===== config.mk =====
export PLATFORM = ihp-sg13g2
export DESIGN_NAME = ps2_key_receiver
export DESIGN_NICKNAME = d
export VERILOG_FILES = /design/src/rtl/ps2_pkg.sv /design/src/rtl/ps2_sync_filter.sv /design/src/rtl/ps2_key_receiver.sv
export SDC_FILE = /design/constraint.sdc
export NUM_CORES = 1
export LEC_CHECK = 0
export BUFFER_PORTS_ARGS = -buffer_cell sg13g2_buf_2
export CAP_MARGIN = 25
export CORE_MARGIN = 25
export CORE_UTILIZATION = 60
export DETAILED_ROUTE_END_ITERATION = 16
export PLACE_DENSITY_LB_ADDON = 0.2
export SLEW_MARGIN = 20
export SYNTH_ARGS = -nofsm -noshare
export SYNTH_HDL_FRONTEND = slang
export SYNTH_HIERARCHICAL = 1
export SYNTH_SLANG_ARGS = --single-unit

===== constraint.sdc =====
create_clock -name clk -period 2.6 [get_ports clk]
set_input_delay 0.39 -clock clk [delete_from_list [all_inputs] [get_ports clk]]
set_output_delay 0.39 -clock clk [all_outputs]
set_load 0.03 [all_outputs]

===== src/rtl/ps2_pkg.sv =====
// Shared PS/2 definitions: receiver FSM encoding, frame geometry, parity helper
// and the scan codes the game state machine consumes.
package ps2_pkg;

  typedef enum logic [1:0] {
    ST_IDLE  = 2'd0,
    ST_SHIFT = 2'd1,
    ST_CHECK = 2'd2
  } ps2_state_e;

  localparam int unsigned FRAME_LEN  = 32'd11;
  localparam logic [3:0]  PARITY_IDX = 4'(FRAME_LEN - 32'd2);
  localparam logic [3:0]  STOP_IDX   = 4'(FRAME_LEN - 32'd1);

  localparam logic [7:0] SC_LEFT     = 8'h6B;
  localparam logic [7:0] SC_RIGHT    = 8'h74;
  localparam logic [7:0] SC_UP       = 8'h75;
  localparam logic [7:0] SC_ENTER    = 8'h5A;
  localparam logic [7:0] SC_SPACE    = 8'h29;
  localparam logic [7:0] SC_EXTENDED = 8'hE0;
  localparam logic [7:0] SC_BREAK    = 8'hF0;

  // PS/2 uses odd parity over the eight data bits plus the parity bit.
  function automatic logic odd_parity_ok(input logic [7:0] data, input logic parity);
    return ^{data, parity};
  endfunction

endpackage


===== src/rtl/ps2_sync_filter.sv =====
// Two-flop synchronizer for one PS/2 line, optionally followed by a run-length
// glitch filter; both stages rest at 1 (idle bus) out of reset.
module ps2_sync_filter #(
  parameter int unsigned FILTER_LEN = 32'd4,
  parameter bit          FILTER_EN  = 1'b1
) (
  input  logic clk,
  input  logic rst,
  input  logic din,
  output logic level_o
);

  logic [1:0] sync_q, sync_d;

  // Synchronizer next value.
  always_comb begin
    sync_d = {sync_q[0], din};
  end

  // Synchronizer flops.
  always_ff @(posedge clk) begin
    if (rst) begin
      sync_q <= 2'b11;
    end else begin
      sync_q <= sync_d;
    end
  end

  if (FILTER_EN) begin : g_filter
    localparam int unsigned CNT_W = (FILTER_LEN > 32'd1) ? $clog2(FILTER_LEN) : 32'd1;
    localparam logic [CNT_W-1:0] CNT_LAST = CNT_W'(FILTER_LEN - 32'd1);

    logic             filt_q, filt_d;
    logic [CNT_W-1:0] cnt_q, cnt_d;

    // Count consecutive samples that disagree with the accepted level.
    always_comb begin
      filt_d = filt_q;
      cnt_d  = {CNT_W{1'b0}};
      if (sync_q[1] == filt_q) begin
        cnt_d = {CNT_W{1'b0}};
      end else if (cnt_q == CNT_LAST) begin
        filt_d = sync_q[1];
        cnt_d  = {CNT_W{1'b0}};
      end else begin
        cnt_d = cnt_q + CNT_W'(32'd1);
      end
    end

    // Filter state flops.
    always_ff @(posedge clk) begin
      if (rst) begin
        filt_q <= 1'b1;
        cnt_q  <= {CNT_W{1'b0}};
      end else begin
        filt_q <= filt_d;
        cnt_q  <= cnt_d;
      end
    end

    assign level_o = filt_q;
  end else begin : g_bypass
    assign level_o = sync_q[1];
  end

endmodule


===== src/rtl/ps2_key_receiver.sv =====
// PS/2 keyboard frame receiver producing the last two scan bytes for the game FSM.
// Define PS2_TIMEOUT_EN to add a mid-frame watchdog of TIMEOUT_CYCLES clk cycles.
module ps2_key_receiver
  import ps2_pkg::*;
#(
  parameter int unsigned FILTER_LEN     = 32'd4,
  parameter int unsigned TIMEOUT_CYCLES = 32'd50000
) (
  input  logic        clk,
  input  logic        rst,
  input  logic        ps2_clk,
  input  logic        ps2_data,
  output logic [15:0] xkey,
  output logic        key_valid,
  output logic        frame_err
);

  logic       clk_lvl_s, data_lvl_s, fall_s, timeout_s;
  logic       clk_prev_q, clk_prev_d;
  ps2_state_e state_q, state_d;
  logic [3:0] bit_cnt_q, bit_cnt_d;
  logic [7:0] shift_q, shift_d;
  logic       parity_q, parity_d, stop_q, stop_d;
  logic [15:0] xkey_q, xkey_d;
  logic       key_valid_q, key_valid_d, frame_err_q, frame_err_d;

  ps2_sync_filter #(.FILTER_LEN(FILTER_LEN), .FILTER_EN(1'b1)) u_clk_filter (
    .clk(clk), .rst(rst), .din(ps2_clk), .level_o(clk_lvl_s)
  );

  // The data line is only synchronized: it is sampled while the clock is settled.
  ps2_sync_filter #(.FILTER_LEN(FILTER_LEN), .FILTER_EN(1'b0)) u_data_sync (
    .clk(clk), .rst(rst), .din(ps2_data), .level_o(data_lvl_s)
  );

  assign clk_prev_d = clk_lvl_s;
  assign fall_s     = clk_prev_q & ~clk_lvl_s;

`ifdef PS2_TIMEOUT_EN
  localparam int unsigned WDOG_W = $clog2(TIMEOUT_CYCLES + 32'd1);
  localparam logic [WDOG_W-1:0] WDOG_LIMIT = WDOG_W'(TIMEOUT_CYCLES);

  logic              edge_s;
  logic [WDOG_W-1:0] wdog_q, wdog_d;

  assign edge_s    = clk_prev_q ^ clk_lvl_s;
  assign timeout_s = (state_q == ST_SHIFT) && (wdog_q == WDOG_LIMIT) && !edge_s;

  // Watchdog restarts on every filtered clock edge and outside SHIFT.
  always_comb begin
    if ((state_q != ST_SHIFT) || edge_s) begin
      wdog_d = {WDOG_W{1'b0}};
    end else if (wdog_q != WDOG_LIMIT) begin
      wdog_d = wdog_q + WDOG_W'(32'd1);
    end else begin
      wdog_d = wdog_q;
    end
  end

  // Watchdog counter.
  always_ff @(posedge clk) begin
    if (rst) begin
      wdog_q <= {WDOG_W{1'b0}};
    end else begin
      wdog_q <= wdog_d;
    end
  end
`else
  // No watchdog: a stalled frame waits forever; the parameter only keeps the interface uniform.
  assign timeout_s = 1'b0 && (TIMEOUT_CYCLES != 32'd0);
`endif

  // State and datapath registers.
  always_ff @(posedge clk) begin
    if (rst) begin
      state_q     <= ST_IDLE;
      clk_prev_q  <= 1'b1;
      bit_cnt_q   <= 4'd0;
      shift_q     <= 8'h00;
      parity_q    <= 1'b0;
      stop_q      <= 1'b0;
      xkey_q      <= 16'h0000;
      key_valid_q <= 1'b0;
      frame_err_q <= 1'b0;
    end else begin
      state_q     <= state_d;
      clk_prev_q  <= clk_prev_d;
      bit_cnt_q   <= bit_cnt_d;
      shift_q     <= shift_d;
      parity_q    <= parity_d;
      stop_q      <= stop_d;
      xkey_q      <= xkey_d;
      key_valid_q <= key_valid_d;
      frame_err_q <= frame_err_d;
    end
  end

  // Next-state logic.
  always_comb begin
    state_d = state_q;
    case (state_q)
      ST_IDLE: begin
        if (fall_s && !data_lvl_s) state_d = ST_SHIFT;
        else                       state_d = ST_IDLE;
      end
      ST_SHIFT: begin
        if (timeout_s)                            state_d = ST_IDLE;
        else if (fall_s && bit_cnt_q == STOP_IDX) state_d = ST_CHECK;
        else                                      state_d = ST_SHIFT;
      end
      ST_CHECK: state_d = ST_IDLE;
      default:  state_d = ST_IDLE;
    endcase
  end

  // Bit capture and frame verdict; bit_cnt names the next bit expected (1..10).
  always_comb begin
    bit_cnt_d   = bit_cnt_q;
    shift_d     = shift_q;
    parity_d    = parity_q;
    stop_d      = stop_q;
    xkey_d      = xkey_q;
    key_valid_d = 1'b0;
    frame_err_d = 1'b0;
    case (state_q)
      ST_IDLE: begin
        if (fall_s && !data_lvl_s) bit_cnt_d = 4'd1;
        else                       bit_cnt_d = 4'd0;
      end
      ST_SHIFT: begin
        if (timeout_s) begin
          bit_cnt_d   = 4'd0;
          frame_err_d = 1'b1;
        end else if (fall_s) begin
          if (bit_cnt_q <= 4'd8) begin
            shift_d   = {data_lvl_s, shift_q[7:1]};
            bit_cnt_d = bit_cnt_q + 4'd1;
          end else if (bit_cnt_q == PARITY_IDX) begin
            parity_d  = data_lvl_s;
            bit_cnt_d = bit_cnt_q + 4'd1;
          end else begin
            stop_d    = data_lvl_s;
            bit_cnt_d = 4'd0;
          end
        end else begin
          bit_cnt_d = bit_cnt_q;
        end
      end
      ST_CHECK: begin
        bit_cnt_d = 4'd0;
        if (odd_parity_ok(shift_q, parity_q) && stop_q) begin
          xkey_d      = {xkey_q[7:0], shift_q};
          key_valid_d = 1'b1;
        end else begin
          frame_err_d = 1'b1;
        end
      end
      default: bit_cnt_d = 4'd0;
    endcase
  end

  assign xkey      = xkey_q;
  assign key_valid = key_valid_q;
  assign frame_err = frame_err_q;

endmodule


Yosys cells after proc, flatten, opt, wreduce, memory -nomap -nowiden
Cells that the tools add are included.

cells by class
  reductions and logical operators = 13
  multiplexer cells = 10
  bitwise gates (word level) = 6
  add/sub/neg operators = 2
  $lt $le $gt $ge = 1
  equal/unequal tests = 7

operators with widths
  operator             count
  $mux 4               3
  $reduce_xor 9->1     1
  $eq 4x4->1 const B   2
  $pmux 4 s2           1
  $reduce_and 4->1     2
  $not 1->1            5
  $add 4x1->4 const B  1
  $eq 2x2->1 const B   2
  $le 4x4->1 const B   1
  $mux 1               4
  $pmux 2 s2           1
  $reduce_and 2->1     2
  $logic_and 1x1->1    3
  $reduce_and 3->1     1
  $reduce_or 3->1      1
  $add 2x1->2 const B  1
  $eq 2x1->1 const B   1
  $logic_not 2->1      1
  $mux 2               1
  $ne 2x2->1 const B   1
  $reduce_or 2->1      1
  $and 1x1->1          1
  $eq 1x1->1           1
  $logic_not 1->1      1

storage, ports and cells
  output and inout bits = 18
  logic and storage cells = 52
  register bits after elaboration = 42
  bits of input ports = 4

Longest topological paths before layout
Gate-level depths: netlist of run 1.

  depth in word-level cells = 5
  gate-level depth with buffers = 7
  mapped depth without buffers = 5

Cells and area by module
Netlist of run 1, hierarchy kept.

modules (own cells, without submodules)
  module                          cells an instance  area an instance (um^2)  seq. area each (um^2)  times used
  ps2_key_receiver                169                3,189.7                  1,714.6                1
  ps2_sync_filter (u_clk_filter)  15                 355.6                    244.9                  1
  ps2_sync_filter (u_data_sync)   5                  123.4                    98.0                   1

Worst setup path before layout of run 1
OpenSTA, ideal clock, no wires.

  path type = register to register
  start point = register shift_q[2]
  end point = register xkey_q[10], in the netlist xkey[10]
  arrival = 1,037 ps
  period minus slack after synthesis = 1,156 ps
  slack = 1,444 ps
  stages on the path, launching flop included = 8
  path buffers = 2
  library setup time = 118 ps
  data required time = 2,482 ps
  cells stage by stage = dfrbpq_1 xnor2_1 xnor2_1 xnor2_1 mux2_2 buf_8 buf_16 mux2_1

on the way
  word-level cells in the longest chain between the ends = 3

RTL lines
  item                               RTL line                 text
  from (decl)                        ps2_key_receiver.sv:22   logic [7:0] shift_q, shift_d;
  from (signal assigned)             ps2_key_receiver.sv:89   shift_q <= shift_d;
  $reduce_xor 9->1                   ps2_pkg.sv:25            return ^{data, parity};
  $logic_and 1x1->1                  ps2_key_receiver.sv:151  if (odd_parity_ok(shift_q, parity_q) && stop_q) begin
  $reduce_and 2->1 (no source line)  n/a
  to (signal assigned)               ps2_key_receiver.sv:92   xkey_q <= xkey_d;
  to (decl)                          ps2_key_receiver.sv:24   logic [15:0] xkey_q, xkey_d;

Every way passes these cells.
A chain may end at the register's enable or synchronous reset.

Worst setup path in the final report of run 1
  start point = register shift_q[1]
  end point = register xkey_q[3], in the netlist xkey[3]

The elaborated chain is that of the path after synthesis.

==> results of run 1 <==
worst paths after layout:
kind | cells after the start | end | slack (ns)
setup / recovery | 7 | xkey[3] | 1.05
hold / removal | 1 | u_clk_filter/sync_q[1] | 0.29
hold reg to reg | 1 | u_clk_filter/sync_q[1] | 0.29
setup reg to reg | 7 | xkey[3] | 1.05
per-stage QoR:
step                hold WS (ns)  cells  utilization  area (sq um)  setup slack [ns]
floorplan                  0.259    228            -          3950              1.44
global placement           0.267    252        0.699          4090              1.12
detailed placement         0.275    252        0.699          4090              1.07
CTS                        0.290    267        0.727          4250              1.05
global route               0.302    267        0.727          4250             0.900
finish                     0.289    267        0.727          4250              1.05
logic make-up (layout without fill, tap and decap cells):
group,after synthesis,after routing,share of synthesized area
AO/OA/AOI/OAI,24,24,0.0613
multiplexers,19,19,0.0979
flip-flops,42,42,0.561
buffers and inverters,13,52,0.0450
AND/OR/NAND/NOR,78,78,0.189
other,3,42,0.00593
XOR/XNOR,10,10,0.0396
power breakdown:
part | total, mW | switching, mW | internal [mW]
clock network | 0.281 | 0.147 | 0.134
logic | 0.0191 | 0.0143 | 0.00474
registers | 0.866 | 0.00119 | 0.864
total | 1.17 | 0.163 | 1.00
critical path, stage by stage, from the launching register on:
cell and delay [ns]:
sg13g2_dfrbpq_1 0.22, sg13g2_xnor2_1 0.11, sg13g2_xnor2_1 0.12, sg13g2_xnor2_1 0.15, sg13g2_mux2_2 0.19, sg13g2_buf_1 0.17
sg13g2_buf_1 0.23, sg13g2_mux2_2 0.23
registers in the layout (all words and copies together) (netlist names):
| name | cells |
|---|---|
| u_clk_filter/sync_q | 2 |
| clk_prev_q | 1 |
| bit_cnt_q | 4 |
| parity_q | 1 |
| u_clk_filter/g_filter.cnt_q | 2 |
| stop_q | 1 |
| xkey | 16 |
| shift_q | 8 |
| frame_err | 1 |
| u_data_sync/sync_q | 2 |
| u_clk_filter/level_o | 1 |
| state_q | 2 |
| key_valid | 1 |
metal layers:
layer / part of all wire / wire length (microns)
Metal2: 0.53 / 2750
Metal5: 0 / 0
Metal4: 0.011 / 59
Metal3: 0.46 / 2360
area by class of cell:
type / instances / area (sq um)
flip-flops and latches: 42 / 2060
fillers: 269 / 1590
multi-input cells: 131 / 1420
tie cells: 42 / 305
repair buffers: 33 / 278
clock buffers: 9 / 131
clock inverters: 6 / 32.7
inverters: 4 / 21.8
cell usage in the layout (no fill, tap or decap):
master / Yosys / final
sg13g2_dfrbpq_1: 42 / 42
sg13g2_tiehi: 3 / 42
sg13g2_nor2b_1: 32 / 32
sg13g2_buf_2: 1 / 21
sg13g2_a21oi_1: 15 / 15
sg13g2_buf_1: 3 / 12
sg13g2_mux2_1: 11 / 11
sg13g2_nand3_1: 11 / 11
sg13g2_nand2_1: 10 / 10
sg13g2_xnor2_1: 10 / 10
sg13g2_inv_1: 4 / 10
sg13g2_buf_4: 2 / 9
sg13g2_mux2_2: 8 / 8
sg13g2_o21ai_1: 7 / 7
sg13g2_or2_1: 6 / 6
sg13g2_nor3_1: 5 / 5
sg13g2_nor2_1: 4 / 4
sg13g2_nand4_1: 4 / 4
sg13g2_nand2b_1: 3 / 3
sg13g2_a21o_1: 2 / 2
sg13g2_nand2_2: 1 / 1
sg13g2_and2_1: 1 / 1
sg13g2_nand3b_1: 1 / 1
==> summary.md, run 1 <==
| Metric | Value |
|---|---|
| Result of the run | finished, final reports clean |
| Avg Vias per Cell | about 5.3 |
| Proportion of synthesized chip area in sequential cells | 0.561 |
| Period Utilization, post-route | 0.595 |
| Pins over their fanout limit | 0 |
| Metal4 global-route usage | 0 |
| Minimum clock period after layout | 1.55 ns |
| Reg-to-Reg Start | shift_q[1] |
| Post-DP HPWL | slightly below 4000 microns |
| Dominant cell type by area after synthesis | sg13g2_dfrbpq_1 |
| Via count of the routed design | 1408 |
| Number of well taps | 0 |
| Number of buffers added to fix hold violations after cts | 0 |
| Number of instances in the synthesized netlist | 189 |
| Avg Synthesized Cell Area | a little under 20 sq um |
| Remaining DRCs | 0 |
| Required time of the worst setup path | about 2.7 ns |
| Final number of max-transition violations | 0 |
| Max-cap check violation count | 0 |
| Setup repair after global routing missed its margin | false |
| Classification of the worst-slack hold path | reg -> reg |
| Path type of the worst setup path | reg -> reg |
| Metal2 usage in global routing | 0.122 |
| Post-synthesis cell type count | 26 |
| Max Fclk | about 650 MHz |
| Share of post-route cells with drive strength above 1 | 0.146 |
| Hold path startpoint | u_clk_filter/sync_q[0] |
| Total setup buffers inserted after CTS | 0 |
| Static leakage | approximately 120 nW |
| Rel. slew slack | 0.879 |
| Pwr Density | approximately 270 mW/mm^2 |
| Clock tree from TritonCTS | done |
| Antenna violations before repair | 0 |
| Tightest Pin Transition | 0.303 ns |
| TNS Setup | 0 ns |
| Die Area | between 0.015 and 0.02 sq mm |
| Deepest clock path buffer count | 2 |
| Number of clock buffers inserted by TritonCTS | 9 |
| Per-cell routed wire length | between 15 and 20 microns |
| Global-route wire length before repair | roughly 8600 microns |
| DRT antenna net count | 0 |
| Top post-synthesis cells by area | sg13g2_dfrbpq_1, sg13g2_nor2b_1, sg13g2_mux2_1 |
| Hold Violations, Final | 0 |
| Total track usage | 0.0480 |
| GR Metal3 Demand/Resource | 0.0753 |
| Count of clock tree sinks | 42 |
| Core Rows | 20 |
| Number of violations reported at the end of detailed-routing iteration 0 | 78 |
| Inserted Diodes | 0 |
| Critical path startpoint category | flop |
| Initial Util | 0.628 |
| Clock-pin slew on the worst setup and hold paths | roughly 0.05 ns |
| Vias in the first global route | 1457 |
| Cell with the most instances after synthesis | sg13g2_dfrbpq_1 |
| Number of primary I/O pins | 22 |
| CTS H-tree depth | 3 |
| Crit path capture type | flop |
| Total overflow reported by the global router | 0 |
| Number of flip-flops and latches in the synthesized netlist | 42 |
| Post-Syn Area | approximately 0.0037 sq mm |
| Main flop type after synthesis | sg13g2_dfrbpq_1 |
| Maximum clock skew at final layout | around 0.0047 ns |
| Worst setup startpoint | shift_q[1] |
| CP arrival | ~1.7 ns |
| Synth-to-layout area growth | 15.8% |
| Most numerous cell types in the synthesized netlist | sg13g2_dfrbpq_1, sg13g2_nor2b_1, sg13g2_a21oi_1, sg13g2_mux2_1, sg13g2_nand3_1 |
| Total wirelength of the detailed-routed design | just over 5000 microns |
| Top fanout value on the critical path | 8 |
| Placer congestion estimate | approximately 0.5 |
| Maximum number of pins on one net before global-route repair | 9 |
| Total power draw | ~1.2 mW |
| Top Usage Layer GRT | Metal2 |
| Latest clock arrival within the worst-skew pair | 0.23 ns |
| Final count of negative-setup-slack endpoints | 0 |
| Master cell of the clock root buffer | sg13g2_buf_4 |
| Maximum resistive drop on vdd | between 0.004 and 0.005 V |
| Die Height | 128 microns |
| Core region area | about 0.0058 sq mm |
| Fraction of post-synthesis cell area in the top cell type by area | 0.561 |
| # nets final | between 200 and 300 |
| Number of warning messages in the yosys log | 5 |
| Number of gates resized after cts | 0 |
| Die width | ~130 microns |
| Count of TritonRoute iterations in the first routing pass | 4 |
| Number of input and output port buffers inserted | 21 |
No activity file was read; power rests on OpenSTA's default activity.
==> inputs of run 2 (changes only) <==
--- a/config.mk
+++ b/config.mk
@@ -8,7 +8,7 @@
 export BUFFER_PORTS_ARGS = -buffer_cell sg13g2_buf_2
 export CAP_MARGIN = 25
 export CORE_MARGIN = 25
-export CORE_UTILIZATION = 60
+export CORE_UTILIZATION = 58
 export DETAILED_ROUTE_END_ITERATION = 16
 export PLACE_DENSITY_LB_ADDON = 0.2
 export SLEW_MARGIN = 20
==> constraint.sdc (replaced) <==
create_clock -name clk -period 1.5 [get_ports clk]
set_input_delay 0.225 -clock clk [delete_from_list [all_inputs] [get_ports clk]]
set_output_delay 0.225 -clock clk [all_outputs]
set_load 0.03 [all_outputs]
==> run 2 against run 1 <==
Hold slack got worse by 0.13 ns. Total power is 73% higher. Fmax increased by 20%. Critical path depth decreased by 1. Register-to-register slack worse by 0.84 ns. Core utilization shrank 0.90 points. Clock skew grew 0.0015 ns. Sequential share of layout area decreased by 0.29 points. Count of clock-buffer cells in the layout is the same. Global-route usage decreased by 0.25 points. Combinational power rose by 75%. Largest power group unchanged. Critical endpoint is now xkey[9]. Flip-flop and latch count unchanged.
==> summary.md, run 2 (synthesis gave the netlist of run 1 again) <==
| Metric | Value |
|---|---|
| Number of violations reported at the end of detailed-routing iteration 0 | 56 (-28%) |
| Most used cells in the layout excluding fill and tap cells | sg13g2_dfrbpq_1, sg13g2_tiehi, sg13g2_nor2b_1 |
| Hold endpoint | u_clk_filter/sync_q[0] |
| Reg-to-Reg Start | shift_q[0] |
| Master cell of the clock root buffer | sg13g2_buf_4 |
| Synth-to-layout area growth | 16.5% |
| Rel. slew slack | 0.863 (-0.0157) |
| Inserted Diodes | 0 (unchanged) |
| Count of clock tree sinks | 42 (unchanged) |
| Minimum clock period after layout | 1.29 ns (-0.257 ns) |
| TNS Setup | 0 ns (unchanged) |
| Final non-filler cell area | 0.00427 sq mm (+0.60%) |
| Maximum number of pins on one net before global-route repair | 9 (unchanged) |
| Max incr delay on CP | 0.26 ns (+0.03 ns) |
| Tightest Pin Transition | 0.342 ns (+0.0393 ns) |
| Path type of the worst setup path | reg -> reg |
| Critical path, cell by cell | xnor2_1 -> xnor2_1 -> xnor2_1 -> mux2_2 -> buf_2 -> mux2_2 |
| Post-DP HPWL | 3820 microns (-2.6%) |
| Number of buffers added to fix hold violations after cts | 0 (unchanged) |
| Clock-pin slew on the worst setup and hold paths | 0.05 ns (about the same) |
| Per-cell routed wire length | 18.8 microns (-3.2%) |
| Final number of max-transition violations | 0 (unchanged) |
| Reg2Reg Setup Slack | 0.21 ns (-0.84 ns) |
| Final hold slack | 0.162 ns (-0.127 ns) |
| Via count of the routed design | 1406 (-0.14%) |
| Clock tree from TritonCTS | done |
| Number of well taps | 0 (unchanged) |
| Area occupied by multi-input gates | 0.00142 sq mm (unchanged) |
| Classification of the worst-slack hold path | in -> reg |
| # nets final | 270 (+1.1%) |
| Global-route wire length before repair | 8240 microns (-4.4%) |
| Number of flip-flops in the largest register | 16 (unchanged) |
| Maximum clock skew at final layout | 0.00613 ns (+0.00146 ns) |
| Critical path startpoint category | flop |
| Total overflow reported by the global router | 0 (unchanged) |
| Die width | 130 microns (+1.0%) |
| Number of gates resized after cts | 0 (unchanged) |
| Vias in the first global route | 1460 (+0.21%) |
| Reg-to-Reg End | xkey[9] |
| Final count of negative-setup-slack endpoints | 0 (unchanged) |
| Crit path capture type | flop |
| Pwr Density | 472 mW/mm^2 (+72%) |
| Core region area | 0.00595 sq mm (+1.9%) |
| Initial Util | 0.616 (-0.0115) |
| Max Fclk | 776 MHz (+20%) |
| Remaining DRCs | 0 (unchanged) |
| Footprint of the flip-flops and latches | 0.00206 sq mm (unchanged) |
| Placer congestion estimate | 0.462 (-7.6%) |
| Number of primary I/O pins | 22 (unchanged) |
| Hold Violations, Final | 0 (unchanged) |
| Period Utilization, post-route | 0.860 (+0.265) |
| Core Rows | 20 (unchanged) |
| Number of clock buffers inserted by TritonCTS | 9 (unchanged) |
| Total track usage | 0.0454 (-0.00255) |
| Number of input and output port buffers inserted | 21 (unchanged) |
| CP arrival | 1.40 ns (-0.25 ns) |
| Die Area | 0.0168 sq mm (+2.1%) |
| Max-cap check violation count | 0 (unchanged) |
| Die Height | 130 microns (+1.0%) |
| Deepest clock path buffer count | 2 (unchanged) |
| Antenna violations before repair | 0 (unchanged) |
| Maximum resistive drop on vdd | 0.00350 V (-22%) |
| Share of post-route cells with drive strength above 1 | 0.152 (+0.00578) |
| Hold path startpoint | ps2_clk |
| Total setup buffers inserted after CTS | 0 (unchanged) |
| FILL cells | 279 (+3.7%) |
| DRT antenna net count | 0 (unchanged) |
| Avg Vias per Cell | 5.21 (-1.3%) |
| Result of the run | finished, final reports clean |
| Count of TritonRoute iterations in the first routing pass | 4 (unchanged) |
| R2R cell count | 6 (-1) |
| CTS H-tree depth | 3 (unchanged) |
| Top fanout value on the critical path | 8 (unchanged) |
| Setup repair after global routing missed its margin | false |
| Dpl cell area | 0.00411 sq mm (+0.62%) |
| Hold Path Cell Cnt | 2 (+1) |
| Most used cell, CP | sg13g2_xnor2_1 |
| Total wirelength of the detailed-routed design | 5060 microns (-2.1%) |
| Static leakage | 124 nW (+4.1%) |
| Required time of the worst setup path | 1.61 ns (-1.10 ns) |
| Latest clock arrival within the worst-skew pair | 0.23 ns (about the same) |
| Pins over their fanout limit | 0 (unchanged) |
| Crit-path slowest cell | sg13g2_mux2_2 |
## run 2: cell count changes in the layout (fill, tap and decap cells not counted)
cell          change
sg13g2_buf_2      +2
sg13g2_buf_1      +1
## run 2: routing by layer
metal / vias to the layer above / track usage / wire [microns] / part of all wire
Metal1: 782 / - / - / -
Metal2: 612 / 0.112 / 2780 / 0.55
Metal3: 12 / 0.0743 / 2240 / 0.44
Metal4: 0 / 0 / 42 / 0.0083
Metal5: - / 0 / 0 / 0
## run 2: cell type report
cell class,count,share of cell area
timing repair buffer,36,0.0709
multi-input combinational,131,0.333
inverter,4,0.00509
tie,42,0.0713
sequential,42,0.481
clock buffer,9,0.0306
clock inverter,6,0.00764
## run 2: critical path: cells and delay by family, from the launching register on
kind      cells  cell delay, ns
mux           2            0.42
xor+xnor      3            0.36
buf+inv       1            0.16
flops         1            0.22
## run 2: where the power goes
| group | total [mW] | internal, mW | switching, mW |
|---|---|---|---|
| clock | 0.484 | 0.232 | 0.252 |
| combinational | 0.0335 | 0.00887 | 0.0246 |
| sequential | 1.50 | 1.50 | 0.00192 |
## run 2: stage by stage
stage	setup WS [ns]	util	total power, mW	instances
2_1_floorplan	0.344	-	1.54	228
3_3_place_gp	0.255	0.691	1.55	255
3_5_place_dp	0.226	0.691	1.55	255
4_1_cts	0.213	0.718	2.03	270
5_1_grt	0.0954	0.718	2.08	270
6_report	0.211	0.718	2.02	270
## run 2: worst max path at each step
stage | startpoint | cells past startpoint | endpoint | slack (ns)
final | shift_q[0] | 6 | xkey[9] | 0.21
after global routing | shift_q[5] | 6 | xkey[9] | 0.1
after CTS | shift_q[0] | 6 | xkey[9] | 0.21
after detailed placement | shift_q[5] | 6 | xkey[9] | 0.23
after global placement | shift_q[2] | 6 | xkey[9] | 0.26
after floorplan | shift_q[2] | 7 | xkey[10] | 0.34
==> inputs of run 3 (changes only) <==
--- a/config.mk
+++ b/config.mk
@@ -7,7 +7,6 @@
 export LEC_CHECK = 0
 export BUFFER_PORTS_ARGS = -buffer_cell sg13g2_buf_2
 export CAP_MARGIN = 25
-export CORE_MARGIN = 25
 export CORE_UTILIZATION = 58
 export DETAILED_ROUTE_END_ITERATION = 16
 export PLACE_DENSITY_LB_ADDON = 0.2
==> run 3 against run 2 <==
Hold slack improved by 0.0080 ns. Global-route usage increased by 0.95 points. Final cell count decreased by 0.37%. Sequential power about the same. Fmax increased by 2.5%. Clock power decreased by 2%. Via count decreased by 3.1%. Worst setup slack improved by 0.032 ns. Die area decreased by 22%. Register-to-register slack improved by 0.03 ns. Flip-flop and latch count unchanged. Clock skew decreased by 0.0018 ns. Critical endpoint is now xkey[6].
==> summary.md, run 3 (synthesis gave the netlist of run 1 again) <==
| Metric | Value |
|---|---|
| Routed Metal3 length | 2010 microns (-10%) |
| Final number of max-transition violations | 0 (unchanged) |
| # nets final | 269 (-0.37%) |
| Deepest clock path buffer count | 2 (unchanged) |
| Number of well taps | 0 (unchanged) |
| TNS Setup | 0 ns (unchanged) |
| CP arrival | 1.37 ns (-0.03 ns) |
| Period Utilization, post-route | 0.838 (-0.0212) |
| Final std cells w/o fill | 269 (-0.37%) |
| Minimum clock period after layout | 1.26 ns (-0.0318 ns) |
| Reg2Reg Setup Slack | 0.24 ns (+0.03 ns) |
| Die Area | 0.0131 sq mm (-22%) |
| CTS H-tree depth | 3 (unchanged) |
| Top fanout value on the critical path | 8 (unchanged) |
| Maximum resistive drop on vdd | 0.00363 V (+3.6%) |
| Synth-to-layout area growth | 16.5% (about the same) |
| Per-cell routed wire length | 17.5 microns (-6.6%) |
| Max Fclk | 795 MHz (+2.5%) |
| Share of post-route cells with drive strength above 1 | 0.152 (+0.000565) |
| Total overflow reported by the global router | 0 (unchanged) |
| Hold Violations, Final | 0 (unchanged) |
| Routed wl Metal4 | 43 microns (+2.4%) |
| Setup repair after global routing missed its margin | false |
| Clock tree from TritonCTS | done |
| Number of flip-flops in the largest register | 16 (unchanged) |
| Maximum clock skew at final layout | 0.00434 ns (-0.00179 ns) |
| Path type of the worst setup path | reg -> reg |
| Rel. slew slack | 0.885 (+0.0214) |
| Crit path capture type | flop |
| Inserted Diodes | 0 (unchanged) |
| Result of the run | finished, final reports clean |
| Clock-pin slew on the worst setup and hold paths | 0.04 ns (about the same) |
| Number of input and output port buffers inserted | 21 (unchanged) |
| Hold Path Cell Cnt | 2 (unchanged) |
| Number of cells in the design after placement | 254 (-0.39%) |
| Vias in the first global route | 1438 (-1.5%) |
| Pins over their fanout limit | 0 (unchanged) |
| Avg Vias per Cell | 5.07 (-2.7%) |
| Master cell of the clock root buffer | sg13g2_buf_4 |
| Metal2 wire length | 2650 microns (-4.6%) |
| Number of clock buffers inserted by TritonCTS | 9 (unchanged) |
| Initial Util | 0.613 (-0.00374) |
| Latest clock arrival within the worst-skew pair | 0.22 ns (about the same) |
| Via count of the routed design | 1363 (-3.1%) |
| Core region area | 0.00599 sq mm (+0.61%) |
| Global-route wire length before repair | 7930 microns (-3.8%) |
| Number of primary I/O pins | 22 (unchanged) |
| Total wirelength of the detailed-routed design | 4710 microns (-7.0%) |
| Tightest Pin Transition | 0.289 ns (-0.0536 ns) |
| Number of gates resized after cts | 0 (unchanged) |
| Core Rows | 20 (unchanged) |
| Max-cap check violation count | 0 (unchanged) |
| Placer congestion estimate | 0.456 (-1.3%) |
| Core Util, Final | 0.714 (-0.00466) |
| Most used cells in the layout excluding fill and tap cells | sg13g2_dfrbpq_1, sg13g2_tiehi, sg13g2_nor2b_1 |
| Post-DP HPWL | 3660 microns (-4.2%) |
| DRT antenna net count | 0 (unchanged) |
| Required time of the worst setup path | 1.61 ns (about the same) |
| Number of violations reported at the end of detailed-routing iteration 0 | 42 (-25%) |
| Pwr Density | 470 mW/mm^2 (-0.39%) |
| Critical path startpoint category | flop |
| Total setup buffers inserted after CTS | 0 (unchanged) |
| Classification of the worst-slack hold path | in -> reg |
| Die Height | 115 microns (-12%) |
| Final count of negative-setup-slack endpoints | 0 (unchanged) |
| Count of clock tree sinks | 42 (unchanged) |
| Count of TritonRoute iterations in the first routing pass | 4 (unchanged) |
| Final hold slack | 0.170 ns (+0.00799 ns) |
| Antenna violations before repair | 0 (unchanged) |
| Total track usage | 0.0549 (+0.00952) |
| Die width | 115 microns (-12%) |
| Number of buffers added to fix hold violations after cts | 0 (unchanged) |
| Total power draw | 2.01 mW (-0.44%) |
| Remaining DRCs | 0 (unchanged) |
| R2R cell count | 6 (unchanged) |
| Maximum number of pins on one net before global-route repair | 9 (unchanged) |
| Static leakage | 125 nW (+1.3%) |
==> run 3: worst max-delay path, stage by stage (launching register included) <==
cell and delay (ns):
sg13g2_dfrbpq_1 0.22, sg13g2_xnor2_1 0.11, sg13g2_xnor2_1 0.11, sg13g2_xnor2_1 0.14
sg13g2_mux2_2 0.25, sg13g2_buf_2 0.15, sg13g2_mux2_2 0.16
==> run 3: metrics by stage <==
step	instance area, sq um	setup slack [ns]
after global placement	4110	0.271
after global routing	4270	0.150
after detailed placement	4110	0.254
final	4270	0.243
after CTS	4270	0.240
after floorplan	3950	0.344
==> run 3: report_power, final <==
part	internal [mW]	switching [mW]
registers	1.50	0.00181
logic	0.00908	0.0248
clock network	0.232	0.243
total	1.74	0.269
==> run 3: per-layer routing <==
metal   vias to the layer above  GRT usage  part of all wire
Metal2                      567      0.138              0.56
Metal5                        -          0                 0
Metal4                        0          0            0.0091
Metal1                      780          -                 -
Metal3                       16     0.0878              0.43
==> run 3: final timing paths <==
check,start,end
setup / recovery,shift_q[2],xkey[6]
hold / removal,ps2_clk,u_clk_filter/sync_q[0]
setup reg to reg,shift_q[2],xkey[6]
hold reg to reg,u_data_sync/sync_q[0],u_data_sync/sync_q[1]
==> run 3: cell type report <==
class / instances / area, sq um
clock buffers: 9 / 131
clock inverters: 6 / 32.7
fillers: 285 / 1710
inverters: 4 / 21.8
multi-input cells: 131 / 1420
flip-flops and latches: 42 / 2060
tie cells: 42 / 305
repair buffers: 35 / 301
